### src/rtl/router_port_scheduler.sv
// Output-port scheduler: round-robin arbitration over 5 requesters, select/grant handshake
// toward the merge, gated by downstream credits. Optional macro SCHED_CORE_PRIO_EN gives req[4] priority.
module router_port_scheduler #(
    parameter int unsigned NREQ    = 5,
    parameter int unsigned CREDITS = 4,
    parameter int unsigned CW      = $clog2(CREDITS + 1)
) (
    input  logic            clk,
    input  logic            rst,
    input  logic [NREQ-1:0] req,
    output logic [NREQ-1:0] grant,
    output logic            sel_valid,
    input  logic            sel_ready,
    output logic [2:0]      sel_code,
    input  logic            credit_return,
    output logic [CW-1:0]   credit_cnt,
    output logic            credit_ovf
);

    typedef enum logic {ST_IDLE, ST_ISSUE} state_t;

`ifdef SCHED_CORE_PRIO_EN
    localparam int unsigned RR_N = NREQ - 1;
`else
    localparam int unsigned RR_N = NREQ;
`endif

    state_t        r_state;
    state_t        w_state_next;
    logic [2:0]    r_ptr;
    logic [2:0]    w_ptr_next;
    logic [2:0]    r_sel_code;
    logic [2:0]    w_winner;
    logic          w_found;
    logic          w_start;
    logic          w_hs;
    logic [CW-1:0] r_credit;
    logic          r_ovf;

    always_comb begin : arb
        logic [2:0] idx;
        w_found  = 1'b0;
        w_winner = '0;
        idx      = '0;
`ifdef SCHED_CORE_PRIO_EN
        if (req[NREQ-1]) begin
            w_found  = 1'b1;
            w_winner = 3'(NREQ - 1);
        end
`endif
        for (int unsigned i = 0; i < RR_N; i++) begin
            idx = 3'((32'(r_ptr) + i) % RR_N);
            if (!w_found && req[idx]) begin
                w_found  = 1'b1;
                w_winner = idx;
            end
        end
    end

    // Handshake is suppressed during reset so an abandoned select never produces a grant.
    assign w_start = (r_state == ST_IDLE) && w_found && (r_credit != '0);
    assign w_hs    = (r_state == ST_ISSUE) && sel_ready && !rst;

    always_comb begin
        w_ptr_next = r_ptr;
`ifdef SCHED_CORE_PRIO_EN
        if (r_sel_code != 3'(NREQ - 1))
            w_ptr_next = (r_sel_code == 3'(RR_N - 1)) ? '0 : r_sel_code + 3'd1;
`else
        w_ptr_next = (r_sel_code == 3'(RR_N - 1)) ? '0 : r_sel_code + 3'd1;
`endif
    end

    always_comb begin
        w_state_next = r_state;
        case (r_state)
            ST_IDLE:  if (w_start) w_state_next = ST_ISSUE;
            ST_ISSUE: if (w_hs)    w_state_next = ST_IDLE;
            default:               w_state_next = ST_IDLE;
        endcase
    end

    always_ff @(posedge clk) begin
        if (rst) r_state <= ST_IDLE;
        else     r_state <= w_state_next;
    end

    always_ff @(posedge clk) begin
        if (rst) begin
            r_sel_code <= '0;
            r_ptr      <= '0;
            r_credit   <= CW'(CREDITS);
            r_ovf      <= 1'b0;
        end else begin
            if (w_start) r_sel_code <= w_winner;
            if (w_hs)    r_ptr      <= w_ptr_next;
            // A credit consumed and returned in the same cycle cancels out.
            if (w_hs && !credit_return) begin
                r_credit <= r_credit - CW'(1);
            end else if (!w_hs && credit_return) begin
                if (r_credit == CW'(CREDITS)) r_ovf    <= 1'b1;
                else                          r_credit <= r_credit + CW'(1);
            end
        end
    end

    assign sel_valid  = (r_state == ST_ISSUE);
    assign sel_code   = r_sel_code;
    assign grant      = w_hs ? (NREQ'(1) << r_sel_code) : '0;
    assign credit_cnt = r_credit;
    assign credit_ovf = r_ovf;

endmodule

### config.mk
export PLATFORM = asap7
export DESIGN_NAME = router_port_scheduler
export DESIGN_NICKNAME = d
export VERILOG_FILES = /design/src/rtl/router_port_scheduler.sv
export SDC_FILE = /design/constraint.sdc
export NUM_CORES = 1
export LEC_CHECK = 0
export BUFFER_PORTS_ARGS = -buffer_cell BUFx2_ASAP7_75t_R
export CAP_MARGIN = 20
export CORE_MARGIN = 2
export CORE_UTILIZATION = 45
export CORNER = WC
export CTS_CLUSTER_DIAMETER = 40
export DETAILED_ROUTE_END_ITERATION = 10
export GPL_ROUTABILITY_DRIVEN = 1
export PLACE_DENSITY = 0.65
export SLEW_MARGIN = 30
export SYNTH_ARGS = -nofsm -noshare
export SYNTH_HDL_FRONTEND = slang
export SYNTH_SLANG_ARGS = --single-unit
### constraint.sdc
# times in ps, capacitances in fF
create_clock -name clk -period 740 [get_ports clk]
set_input_delay 185 -clock clk [delete_from_list [all_inputs] [get_ports clk]]
set_output_delay 185 -clock clk [all_outputs]
set_load 2 [all_outputs]
==> After elaboration in Yosys (flattened, before gate mapping) <==
Index checks and enable logic that the tools add are counted.
{ "classes": {"addsub": 7, "div_mod_pow": 5, "n_lt_le_gt_ge": 5, "n_eq_ne": 3, "n_shift": 1, "mux": 28, "n_bitwise": 2, "n_reduce_logical": 21} }
{ "ops": {"columns": ["op", "count"], "rows": [
  ["32-bit by 3-bit remainder unit with 32-bit output (second input constant)", 4],
  ["3-bit by 3-bit remainder unit with 32-bit output (second input constant)", 1],
  ["3-bit two-way mux", 9],
  ["3-bit by 4-bit < comparator with 1-bit output (second input constant)", 5],
  ["1-bit binary-select mux with 3-bit select", 5],
  ["1-bit two-way mux", 12],
  ["1-bit logical AND", 10],
  ["3-bit by 2-bit adder with 4-bit output (second input constant)", 2],
  ["1-bit logical NOT", 7],
  ["3-bit by 1-bit adder with 3-bit output (second input constant)", 2],
  ["3-bit equality test (second input constant)", 2],
  ["5-bit two-way mux", 1],
  ["1-bit by 3-bit << shifter with 5-bit output (first input constant)", 1],
  ["3-bit by 1-bit adder with 4-bit output (second input constant)", 1],
  ["3-bit by 3-bit adder with 4-bit output (second input constant)", 1],
  ["3-bit AND reduction", 1],
  ["3-bit nonzero test", 1],
  ["3-bit by 1-bit subtractor with 3-bit output (second input constant)", 1],
  ["2-bit != test (second input constant)", 1],
  ["1-bit NOT", 2],
  ["1-bit one-hot mux with 2 select lines", 1],
  ["2-bit AND reduction", 1],
  ["2-bit nonzero test", 1]
]} }
{ "word_totals": {"ff_bits": 11, "out_inout_bits": 13, "word_cells": 77} }

==> Depth between registers and ports, before layout <==
Gate-level depths: netlist of run 1.
{ "logic_depth": {"ltp_word": 20, "ltp_mapped": 9, "depth_no_buf": 7} }

==> Worst setup path after synthesis of run 1 <==
Ideal clock, no wire load.
{ "synth_timing": {"kind": "input to register", "from": "input req[0]", "to": "register r_sel_code[2] (netlist: sel_code[2])", "arrival_time_ps": 560.3, "slack_ps": 171.8, "path_stages": 8, "n_path_buf": 1, "cell_sequence": "OR2x4 AO21x1 OA211x2 OA22x2 OR5x1 AO21x1 OA211x2 BUFx6f"} }
{ "synth_via": {"elab_chain_cells": 17, "word_cells_on_any_way": 30} }
{ "synth_rtl": {"columns": ["item", "line_no", "text"], "rows": [
  ["from (decl)", "10", "input logic [NREQ-1:0] req,"],
  ["1-bit binary-select mux with 3-bit select", "53", "if (!w_found && req[idx]) begin"],
  ["1-bit two-way mux (implied by the code)", "53", null],
  ["1-bit two-way mux", "53", null],
  ["1-bit logical NOT", "53", null],
  ["1-bit logical AND", "53", null],
  ["1-bit two-way mux", "53", null],
  ["1-bit logical NOT", "53", null],
  ["1-bit logical AND", "53", null],
  ["1-bit two-way mux", "53", null],
  ["1-bit logical NOT", "53", null],
  ["1-bit logical AND", "53", null],
  ["1-bit two-way mux", "53", null],
  ["1-bit logical NOT", "53", null],
  ["1-bit logical AND", "53", null],
  ["1-bit two-way mux", "53", null],
  ["1-bit logical AND (2 in a row)", "61", "assign w_start = (r_state == ST_IDLE) && w_found && (r_credit != '0);"],
  ["to (signal assigned)", "95", "if (w_start) r_sel_code <= w_winner;"],
  ["to (decl)", "32", "logic [2:0] r_sel_code;"]
]} }
Parallel ways exist; a longest one is shown, timed or not. The select of a mux whose other input is x is not followed.
A chain may end at the register's enable or synchronous reset.

==> Final worst setup path of run 1 <==
{ "layout_timing": {"from": "register r_ptr[0]", "to": "register r_sel_code[0] (netlist: sel_code[0])"} }
{ "layout_via": {"elab_chain_cells": 18, "word_cells_on_any_way": 39} }
{ "layout_rtl": {"columns": ["item", "line_no", "text"], "rows": [
  ["from (decl)", "30", "logic [2:0] r_ptr;"],
  ["from (signal assigned)", "96", "if (w_hs) r_ptr <= w_ptr_next;"],
  ["parallel branches: the longest is 18 deep, another holds 32-bit by 3-bit remainder unit with 32-bit output", null, null]
]} }
Parallel ways; which one is timed is not known. The select of a mux whose other input is x is not followed.

==> implementation parameters, run 1 <==
Parameter                              Value

Setup path
  Type of element capturing the critical path ... flip-flop
  Top cell family by delay on the critical path ... simple AND/OR/NAND/NOR gates
  Critical path arrival ... between 600 and 700 ps
  Cells along the critical path ... INVx1 > AND2x6 > OR4x2 > OA21x2 > OR5x1 > AND2x2 > OA221x2
  Crit path kind ... flip-flop to flip-flop
  Delay of the slowest cell on the worst path ... about 150 ps
  Library cell contributing the largest single delay on the critical path ... DFFHQNx1_ASAP7_75t_R
  CP Max Fanout ... 16
  Sum of buffers and inverters on the critical path ... 1
  Element type at the critical path start ... flip-flop
  Crit path required time ... approximately 800 ps

Route
  Number of remaining DRC errors ... 0
  Per-cell routed wire length ... roughly 1.8 µm
  Vias ... 1,744
  Wl on M2 ... 170 µm
  Detailed-routed wire length on M3 ... about 220 µm
  Length of routed M4 wiring ... ~32 µm
  Via-per-instance ratio ... 7.21
  Post-route ant nets ... 0
  Iteration count of the initial detailed-routing pass ... 4
  Number of DRC markers after the initial detailed-route iteration ... 87
  Aggregate routed wire length ... ~440 µm

CTS
  Setup Fix Bufs, Post-CTS ... 0
  Count of cells resized by post-cts repair ... 0
  Hold buffers post-CTS ... 0
  CTS Root Cell ... BUFx2_ASAP7_75t_R
  Number of clock sinks ... 11
  Clock-pin slew reported for the worst setup and hold paths after clock tree synthesis ... approximately 34 ps
  CTS HTree Levels ... 1
  Buffer depth of the longest clock path ... 2
  Total CTS buffers ... 3
  CTS tree ... done
  Later-pin clock latency in the skew report ... 60 ps

Global routing
  Vias in the first global route ... 1,494
  GRT Total Usage ... about 4.6%
  First-pass GRT wire length ... about 700 µm
  Largest net degree at the start of global routing ... 17
  GR Overflow Total ... 0

Timing
  Fmax ... ~1600 MHz
  Worst hold-check slack ... around 80 ps
  Max-slew violation count ... 0
  Min cycle time layout ... ~640 ps
  Fin Clk Skew ... 4.16 ps
  Worst Tran Pin Value ... approximately 200 ps
  Final period util ... a little under nine tenths
  Hold Fails Final Rpt ... 0
  Max_slew headroom ... between 30% and 40%
  Summed negative setup slack over all endpoints ... 0 ps
  Final setup violation count ... 0
  Unrepaired setup endpoints after global routing ... no

Floorplanning
  Boundary pin count ... 22
  Vertical die dimension ... 10.8 µm
  Std-Cell Core Area ... ~43 µm²
  Number of placement rows ... 24
  Area of the die ... 116 µm²
  Initial Utilization ... a little under half
  Die Span X ... between 10 and 15 µm

Logic synthesis
  Area of the mapped netlist ... between 20 and 25 µm²
  Number of register bits inferred by synthesis ... 11
  Biggest area contributors in the synthesized netlist ... DFFHQNx1_ASAP7_75t_R 15%, AND2x2_ASAP7_75t_R 6.3%, AO21x1_ASAP7_75t_R 5.9%
  Count of distinct cell types in the synthesized netlist ... 44
  Leading area contributor after synthesis ... DFFHQNx1_ASAP7_75t_R
  Flip-flop cell with the highest count after synthesis ... DFFHQNx1_ASAP7_75t_R
  Mean area per synthesized cell ... between 0.1 and 0.15 µm²
  Instance count of the mapped netlist ... 180
  Yosys Warn Count ... 1
  Fraction of synthesized cell area taken by the top area cell type ... ~15%
  Async S/R FF share, synth ... 0%
  Sequential fraction of the synthesis area ... between 10% and 20%
  Mapped Nets ... between 150 and 200

Hold path
  Hold WC Path Type ... flip-flop to flip-flop

Power and ir drop
  Final Power ... approximately 0.060 mW
  IR Drop Worst-Case VDD ... between 0.6 and 0.7 mV
  Power per cell area ... 2680 nW/µm²
  Pleak ... 281 nW

Finish
  Number of fill cells in the layout ... around 250
  Antenna diode count ... 0
  Reg area ... between 3 and 4 µm²
  Post-synthesis to final-layout area growth ... 8.52%
  Share of final-layout standard cells stronger than drive strength 1 ... 43.3%
  Net count reported at finish ... slightly above 200
  Total area of multi-input combinational cells ... 14.9 µm²

Placed design
  Final weighted congestion of routability-driven global placement ... a little over 0.5
  IO Port Bufs ... 21
  Post-DP HPWL ... between 300 and 400 µm

Outcome
  Result of the run ... completed

Job
  MaxCap Viol Count ... 0
==> report_power, final <==
part           internal, mW  switching, mW  total, mW
combinational        0.0159         0.0156     0.0317
sequential           0.0164        0.00311     0.0195
clock               0.00426        0.00481    0.00907
total                0.0365         0.0235     0.0603
==> synthesized netlist by cell type, types with 2 or more instances <==
cell type,instances
BUFx6f_ASAP7_75t_R,3
INVx1_ASAP7_75t_R,18
AND5x1_ASAP7_75t_R,2
OR2x2_ASAP7_75t_R,3
OA21x2_ASAP7_75t_R,8
BUFx2_ASAP7_75t_R,4
AND3x1_ASAP7_75t_R,8
OR4x1_ASAP7_75t_R,2
DFFHQNx1_ASAP7_75t_R,11
AOI21x1_ASAP7_75t_R,6
OA211x2_ASAP7_75t_R,7
AOI211x1_ASAP7_75t_R,2
AOI221x1_ASAP7_75t_R,2
NAND2x1_ASAP7_75t_R,10
AO21x1_ASAP7_75t_R,14
AO32x1_ASAP7_75t_R,8
OA22x2_ASAP7_75t_R,2
AND4x2_ASAP7_75t_R,3
AND2x2_ASAP7_75t_R,15
BUFx8_ASAP7_75t_R,3
OR3x1_ASAP7_75t_R,8
BUFx4f_ASAP7_75t_R,2
INVx2_ASAP7_75t_R,2
XNOR2x2_ASAP7_75t_R,5
OAI22x1_ASAP7_75t_R,2
AND4x1_ASAP7_75t_R,5
OAI21x1_ASAP7_75t_R,3
NOR2x1_ASAP7_75t_R,5
MAJx2_ASAP7_75t_R,2
==> flip-flops by register name (all words and copies together) (netlist names) <==
| signal | count |
|---|---|
| sel_valid | 1 |
| credit_cnt | 3 |
| r_ptr | 3 |
| sel_code | 3 |
| credit_ovf | 1 |
==> cells in the final DEF (no fill, tap or decap), types with 3 or more instances in the layout <==
master	instances
AO32x1_ASAP7_75t_R	8
OAI21x1_ASAP7_75t_R	3
AOI21x1_ASAP7_75t_R	6
BUFx2_ASAP7_75t_R	27
NAND2x1_ASAP7_75t_R	10
OR3x1_ASAP7_75t_R	8
AND4x2_ASAP7_75t_R	3
AO21x1_ASAP7_75t_R	14
XNOR2x2_ASAP7_75t_R	5
INVx1_ASAP7_75t_R	18
OA21x2_ASAP7_75t_R	8
OR2x2_ASAP7_75t_R	3
AND4x1_ASAP7_75t_R	5
AND2x2_ASAP7_75t_R	15
NOR2x1_ASAP7_75t_R	5
OA211x2_ASAP7_75t_R	7
DFFHQNx1_ASAP7_75t_R	11
AND3x1_ASAP7_75t_R	8
==> cell type report <==
cell class,instances,area share [%]
clock buffer,4,1.30
multi-input combinational,135,66.3
timing repair buffer,23,7.46
sequential,11,14.3
tap,48,6.23
inverter,21,4.41
==> path summary, 6_finish.rpt <==
kind,from,end,slack [ps],depth (start not counted)
min,credit_ovf,credit_ovf,78,1
max,r_ptr[0],sel_code[0],103,7
max reg2reg,r_ptr[0],sel_code[0],103,7
min reg2reg,credit_ovf,credit_ovf,78,1
==> stage by stage <==
step	setup slack (ps)	area (µm²)	util [%]	instances
final	103	22.5	51.8	242
after global routing	84.9	22.5	51.8	242
after CTS	106	22.5	51.8	242
after detailed placement	107	22.2	51.1	238
after global placement	111	22.2	51.1	238
after floorplan	172	20.7	-	180
==> cell families after synthesis <==
family,after synthesis,synth area share [%]
AO/OA/AOI/OAI,61,35.8
flip-flops,11,15.5
adder cells (fa/ha/maj),2,1.27
AND/OR/NAND/NOR,66,30.3
XOR/XNOR,6,4.64
buffers and inverters,34,12.5
==> metal layers <==
metal / vias to the layer above / GRT usage, % / part of all wire (%)
M7: - / 0 / 0
M6: 0 / 0 / 0
M5: 0 / 1.24 / 4.1
M4: 19 / 1.24 / 7.2
M3: 104 / 9.52 / 50
M2: 932 / 10.2 / 38
M1: 689 / - / -
Power figures use the tool's default switching activity.
==> run 2: changes to the inputs <==
--- a/config.mk
+++ b/config.mk
@@ -14,6 +14,7 @@
 export DETAILED_ROUTE_END_ITERATION = 10
 export GPL_ROUTABILITY_DRIVEN = 1
 export PLACE_DENSITY = 0.65
+export RECOVER_POWER = 25
 export SLEW_MARGIN = 30
 export SYNTH_ARGS = -nofsm -noshare
 export SYNTH_HDL_FRONTEND = slang
==> implementation parameters, run 2 (same netlist as run 1, synthesis figures left out) <==
Parameter                              Value

Global routing
  Vias in the first global route ... 1,494 (unchanged)
  First-pass GRT wire length ... 702 µm (unchanged)
  GR Overflow Total ... 0 (unchanged)
  GRT Total Usage ... 4.62% (unchanged)
  Largest net degree at the start of global routing ... 17 (unchanged)

CTS
  Total CTS buffers ... 3 (unchanged)
  Hold buffers post-CTS ... 0 (unchanged)
  Count of cells resized by post-cts repair ... 0 (unchanged)
  CTS HTree Levels ... 1 (unchanged)
  Setup Fix Bufs, Post-CTS ... 0 (unchanged)
  Clock-pin slew reported for the worst setup and hold paths after clock tree synthesis ... 34 ps (about the same)
  CTS tree ... done
  Later-pin clock latency in the skew report ... 60 ps (about the same)
  Number of clock sinks ... 11 (unchanged)
  CTS Root Cell ... BUFx2_ASAP7_75t_R
  Buffer depth of the longest clock path ... 2 (unchanged)

Floorplanning
  Number of placement rows ... 24 (unchanged)
  Std-Cell Core Area ... 43.4 µm² (unchanged)
  Vertical die dimension ... 10.8 µm (unchanged)
  Area of the die ... 116 µm² (unchanged)
  Die Span X ... 10.8 µm (unchanged)
  Initial Utilization ... 47.7% (unchanged)
  Boundary pin count ... 22 (unchanged)

Route
  Per-cell routed wire length ... 1.83 µm (unchanged)
  Post-route ant nets ... 0 (unchanged)
  Aggregate routed wire length ... 443 µm (unchanged)
  Number of remaining DRC errors ... 0 (unchanged)
  Wl on M2 ... 170 µm (unchanged)
  Vias ... 1,744 (unchanged)
  Number of DRC markers after the initial detailed-route iteration ... 87 (unchanged)
  Length of routed M4 wiring ... 32 µm (unchanged)
  Detailed-routed wire length on M3 ... 223 µm (unchanged)
  Iteration count of the initial detailed-routing pass ... 4 (unchanged)
  Via-per-instance ratio ... 7.21 (unchanged)

Finish
  Net count reported at finish ... 204 (unchanged)
  Core Util, Final ... 51.8% (about the same)
  Most common cell after layout, fill and taps aside ... BUFx2_ASAP7_75t_R
  Reg area ... 3.21 µm² (unchanged)
  Number of fill cells in the layout ... 250 (+0.40%)
  Share of final-layout standard cells stronger than drive strength 1 ... 42.8% (-0.52 points)
  Top library cells by usage in the layout, fill and taps aside ... 27 x BUFx2_ASAP7_75t_R, 19 x INVx1_ASAP7_75t_R, 15 x AND2x2_ASAP7_75t_R
  Antenna diode count ... 0 (unchanged)
  Total area of multi-input combinational cells ... 14.9 µm² (unchanged)
  Post-synthesis to final-layout area growth ... 8.45% (about the same)
  Post-route standard cell area excluding fillers ... 22.5 µm² (about the same)

Timing
  Unrepaired setup endpoints after global routing ... no
  Worst Tran Pin Value ... 200 ps (unchanged)
  Final period util ... 86.1% (unchanged)
  Worst hold-check slack ... 78.0 ps (-0.122 ps)
  Final worst slack ... 103 ps (unchanged)
  Max_slew headroom ... 37.5% (unchanged)
  Min cycle time layout ... 637 ps (unchanged)
  Hold Fails Final Rpt ... 0 (unchanged)
  Fmax ... 1570 MHz (unchanged)
  Fin Clk Skew ... 4.16 ps (unchanged)
  Summed negative setup slack over all endpoints ... 0 ps (unchanged)
  Final setup violation count ... 0 (unchanged)
  Max-slew violation count ... 0 (unchanged)

Hold path
  Hold WC Path Type ... flip-flop to flip-flop
  Worst hold path startpoint ... credit_ovf

Setup path
  Critical path arrival ... 697 ps (about the same)
  Crit path kind ... flip-flop to flip-flop
  Origin of the worst setup path ... r_ptr[0]
  Delay of the slowest cell on the worst path ... 151 ps (about the same)
  Library cell contributing the largest single delay on the critical path ... DFFHQNx1_ASAP7_75t_R
  CP endpoint ... sel_code[0]
  Register-to-Register Setup Slack ... 103 ps (about the same)
  Element type at the critical path start ... flip-flop
  Crit path required time ... 800 ps (about the same)
  Sum of buffers and inverters on the critical path ... 1 (unchanged)
  Cells along the critical path ... INVx1 > AND2x6 > OR4x2 > OA21x2 > OR5x1 > AND2x2 > OA221x2
  Endpoint of the lowest-slack register-to-register path ... sel_code[0]
  Launch instance of the worst register-to-register path ... r_ptr[0]
  Top cell family by delay on the critical path ... simple AND/OR/NAND/NOR gates
  Worst R2R Path Depth ... 7 (unchanged)
  Number of gates on the worst path with buffers counted ... 7 (unchanged)
  CP Max Fanout ... 16 (unchanged)
  Type of element capturing the critical path ... flip-flop

Power and ir drop
  IR Drop Worst-Case VDD ... 0.675 mV (about the same)
  Power per cell area ... 2680 nW/µm² (about the same)
  Pleak ... 280 nW (-0.13%)

Placed design
  Worst setup timing slack at the placement stage ... 107 ps (unchanged)
  Post-DP HPWL ... 360 µm (unchanged)
  Dpl cell area ... 22.2 µm² (unchanged)
  Final weighted congestion of routability-driven global placement ... 0.510 (unchanged)
  IO Port Bufs ... 21 (unchanged)

Outcome
  Result of the run ... completed

Job
  MaxCap Viol Count ... 0 (unchanged)
-- run 2: cell types whose count changed in the layout (fill, tap and decap cells not counted) --
cell               change
INVx1_ASAP7_75t_R      +1
INVx2_ASAP7_75t_R      -1
-- run 2: worst min path at each step --
| stage | endpoint | slack [ps] | depth (start not counted) |
|---|---|---|---|
| 5_1_grt | credit_ovf | 80 | 1 |
| 3_3_place_gp | credit_ovf | 79 | 1 |
| 2_1_floorplan | credit_ovf | 75 | 1 |
| 4_1_cts | credit_ovf | 80 | 1 |
| 6_report | credit_ovf | 78 | 1 |
| 3_5_place_dp | credit_ovf | 80 | 1 |
-- run 2: layout make-up --
| type | instances | share of cell area [%] |
|---|---|---|
| Inverter | 21 | 4.35 |
| Clock buffer | 4 | 1.30 |
| Sequential cell | 11 | 14.3 |
| Timing Repair Buffer | 23 | 7.46 |
| Multi-Input combinational cell | 135 | 66.4 |
| Tap cell | 48 | 6.23 |
-- run 2: power breakdown --
group | total [mW] | leakage, nW | internal [mW] | switching [mW]
clock | 0.00907 | 3.77 | 0.00426 | 0.00481
combinational | 0.0317 | 246 | 0.0159 | 0.0155
sequential | 0.0195 | 30.6 | 0.0164 | 0.00311
-- run 2: metal layers --
layer  GRT usage, %  up-vias  part of all wire (%)
M1                -      689                     -
M2             10.2      932                    38
M3             9.52      104                    50
M4             1.24       19                   7.2
M5             1.24        0                   4.1
M6                0        0                     0
M7                0        -                     0
-- run 2: stage by stage --
step	instances	power (mW)
5_1_grt	242	0.0625
3_5_place_dp	238	0.0515
2_1_floorplan	180	0.0482
6_report	242	0.0603
4_1_cts	242	0.0602
3_3_place_gp	238	0.0514
==> run 3: changes to the inputs <==
--- a/config.mk
+++ b/config.mk
@@ -7,13 +7,14 @@
 export LEC_CHECK = 0
 export BUFFER_PORTS_ARGS = -buffer_cell BUFx2_ASAP7_75t_R
 export CAP_MARGIN = 20
+export CORE_ASPECT_RATIO = 1.25
 export CORE_MARGIN = 2
-export CORE_UTILIZATION = 45
+export CORE_UTILIZATION = 50
 export CORNER = WC
 export CTS_CLUSTER_DIAMETER = 40
 export DETAILED_ROUTE_END_ITERATION = 10
 export GPL_ROUTABILITY_DRIVEN = 1
-export PLACE_DENSITY = 0.65
+export PLACE_DENSITY = 0.69
 export RECOVER_POWER = 25
 export SLEW_MARGIN = 30
 export SYNTH_ARGS = -nofsm -noshare
==> implementation parameters, run 3 (same netlist as run 1, synthesis figures left out) <==
Parameter                              Value

Route
  Wl on M2 ... 169 µm (-0.59%)
  Number of DRC markers after the initial detailed-route iteration ... 52 (-40%)
  Post-route ant nets ... 0 (unchanged)
  Per-cell routed wire length ... 1.83 µm (+0.19%)
  Vias ... 1,754 (+0.57%)
  Number of remaining DRC errors ... 0 (unchanged)
  Detailed-routed wire length on M3 ... 241 µm (+8.1%)
  Length of routed M4 wiring ... 30 µm (-6.3%)
  Iteration count of the initial detailed-routing pass ... 5 (+1)
  Aggregate routed wire length ... 453 µm (+2.3%)
  Via-per-instance ratio ... 7.10 (-1.5%)

Timing
  Final period util ... 85.4% (-0.73 points)
  Worst Tran Pin Value ... 168 ps (-32.3 ps)
  Final setup violation count ... 0 (unchanged)
  Fmax ... 1580 MHz (+0.85%)
  Max_slew headroom ... 47.6% (+10 points)
  Summed negative setup slack over all endpoints ... 0 ps (unchanged)
  Unrepaired setup endpoints after global routing ... no
  Max-slew violation count ... 0 (unchanged)
  Hold Fails Final Rpt ... 0 (unchanged)
  Fin Clk Skew ... 5.08 ps (+0.926 ps)
  Min cycle time layout ... 632 ps (-5.38 ps)

CTS
  Count of cells resized by post-cts repair ... 0 (unchanged)
  CTS tree ... done
  Setup Fix Bufs, Post-CTS ... 0 (unchanged)
  Total CTS buffers ... 3 (unchanged)
  Hold buffers post-CTS ... 0 (unchanged)
  CTS HTree Levels ... 1 (unchanged)
  Buffer depth of the longest clock path ... 2 (unchanged)
  CTS Root Cell ... BUFx2_ASAP7_75t_R
  Number of clock sinks ... 11 (unchanged)
  Later-pin clock latency in the skew report ... 60 ps (about the same)
  Clock-pin slew reported for the worst setup and hold paths after clock tree synthesis ... 34 ps (about the same)

Setup path
  Top cell family by delay on the critical path ... simple AND/OR/NAND/NOR gates
  Delay of the slowest cell on the worst path ... 84 ps (-67 ps)
  Element type at the critical path start ... input pin
  CP Max Fanout ... 10 (-6)
  Crit path required time ... 555 ps (-245 ps)
  Library cell appearing most often on the critical path ... BUFx2_ASAP7_75t_R
  Crit path kind ... input pin to primary output
  Type of element capturing the critical path ... primary output
  Library cell contributing the largest single delay on the critical path ... AND3x1_ASAP7_75t_R
  Cells along the critical path ... BUFx2 > INVx1 > AND3x1 > AND4x1 > BUFx2
  Sum of buffers and inverters on the critical path ... 3 (+2)
  Critical path arrival ... 447 ps (-250 ps)

Outcome
  Result of the run ... completed

Floorplanning
  Boundary pin count ... 22 (unchanged)
  Die Span X ... 9.76 µm (-9.5%)
  Area of the die ... 109 µm² (-6.1%)
  Initial Utilization ... 52.1% (+4.3 points)
  Number of placement rows ... 26 (+8.3%)
  Vertical die dimension ... 11.2 µm (+3.8%)
  Std-Cell Core Area ... 39.8 µm² (-8.3%)

Global routing
  Vias in the first global route ... 1,641 (+9.8%)
  Largest net degree at the start of global routing ... 22 (+5)
  First-pass GRT wire length ... 743 µm (+5.8%)
  GR Overflow Total ... 0 (unchanged)
  GRT Total Usage ... 5.03% (+0.42 points)

Finish
  Net count reported at finish ... 205 (+0.49%)
  Post-route standard cell area excluding fillers ... 22.7 µm² (+0.84%)
  Top library cells by usage in the layout, fill and taps aside ... 28 x BUFx2_ASAP7_75t_R, 19 x INVx1_ASAP7_75t_R, 15 x AND2x2_ASAP7_75t_R
  Antenna diode count ... 0 (unchanged)
  Share of final-layout standard cells stronger than drive strength 1 ... 43.1% (+0.29 points)
  Post-synthesis to final-layout area growth ... 9.36%
  Layout Cells excl Fill ... 247 (+2.1%)
  Most common cell after layout, fill and taps aside ... BUFx2_ASAP7_75t_R
  Number of fill cells in the layout ... 261 (+4.4%)

Placed design
  Dpl cell area ... 22.4 µm² (+0.85%)
  Post-DP HPWL ... 370 µm (+2.9%)
  IO Port Bufs ... 21 (unchanged)
  Post-Place Cells ... 243 (+2.1%)
  Final weighted congestion of routability-driven global placement ... 0.546 (+7.1%)

Power and ir drop
  Pleak ... 282 nW (+0.48%)
  IR Drop Worst-Case VDD ... 1.53 mV (+130%)
  Power per cell area ... 2650 nW/µm² (-1.1%)

Job
  MaxCap Viol Count ... 0 (unchanged)

Hold path
  Hold WC Path Type ... flip-flop to flip-flop
-- run 3: cell types whose count changed in the layout (fill, tap and decap cells not counted), sizes merged --
cell and change:
BUF +1
-- run 3: worst paths after layout --
check                endpoint  cells past startpoint  slack [ps]       start
setup / recovery     grant[4]                      5         108         rst
hold / removal     credit_ovf                      1          79  credit_ovf
setup reg to reg  sel_code[0]                      7         172    r_ptr[1]
hold reg to reg    credit_ovf                      1          79  credit_ovf
-- run 3: final cells by class --
| class | instances | area [µm²] | share of cell area [%] |
|---|---|---|---|
| multi-input combinational | 135 | 14.9 | 65.8 |
| sequential | 11 | 3.21 | 14.2 |
| timing repair buffer | 24 | 1.75 | 7.72 |
| tap | 52 | 1.52 | 6.69 |
| inverter | 21 | 0.977 | 4.31 |
| clock buffer | 4 | 0.292 | 1.29 |
-- run 3: routing by layer --
| metal | vias up | track usage (%) | share of wire (%) |
|---|---|---|---|
| M2 | 933 | 10.3 | 37 |
| M5 | 0 | 1.50 | 2.4 |
| M4 | 14 | 1.01 | 6.6 |
| M3 | 116 | 11.2 | 53 |
| M7 | - | 0 | 0 |
| M1 | 691 | - | - |
| M6 | 0 | 0 | 0 |
-- run 3: stage by stage --
step / total power, mW / util [%] / setup WS [ps] / hold slack (ps)
after floorplan: 0.0482 / - / 172 / 75.1
after global placement: 0.0513 / 56.2 / 138 / 77.8
after detailed placement: 0.0516 / 56.2 / 133 / 80.6
after CTS: 0.0602 / 57.0 / 133 / 80.5
after global routing: 0.0624 / 56.9 / 94.4 / 83.8
final: 0.0601 / 56.9 / 108 / 78.6
-- run 3: power breakdown --
group / total [mW] / internal [mW] / switching [mW]
clock: 0.00885 / 0.00426 / 0.00459
sequential: 0.0190 / 0.0164 / 0.00259
combinational: 0.0322 / 0.0159 / 0.0161
-- run 3: worst register-to-register path, delay by kind of cell (launching register included) --
kind | cells | stage delay [ps]
flops | 1 | 124
compound gates | 4 | 219
buf+inv | 1 | 100
simple gates | 2 | 124
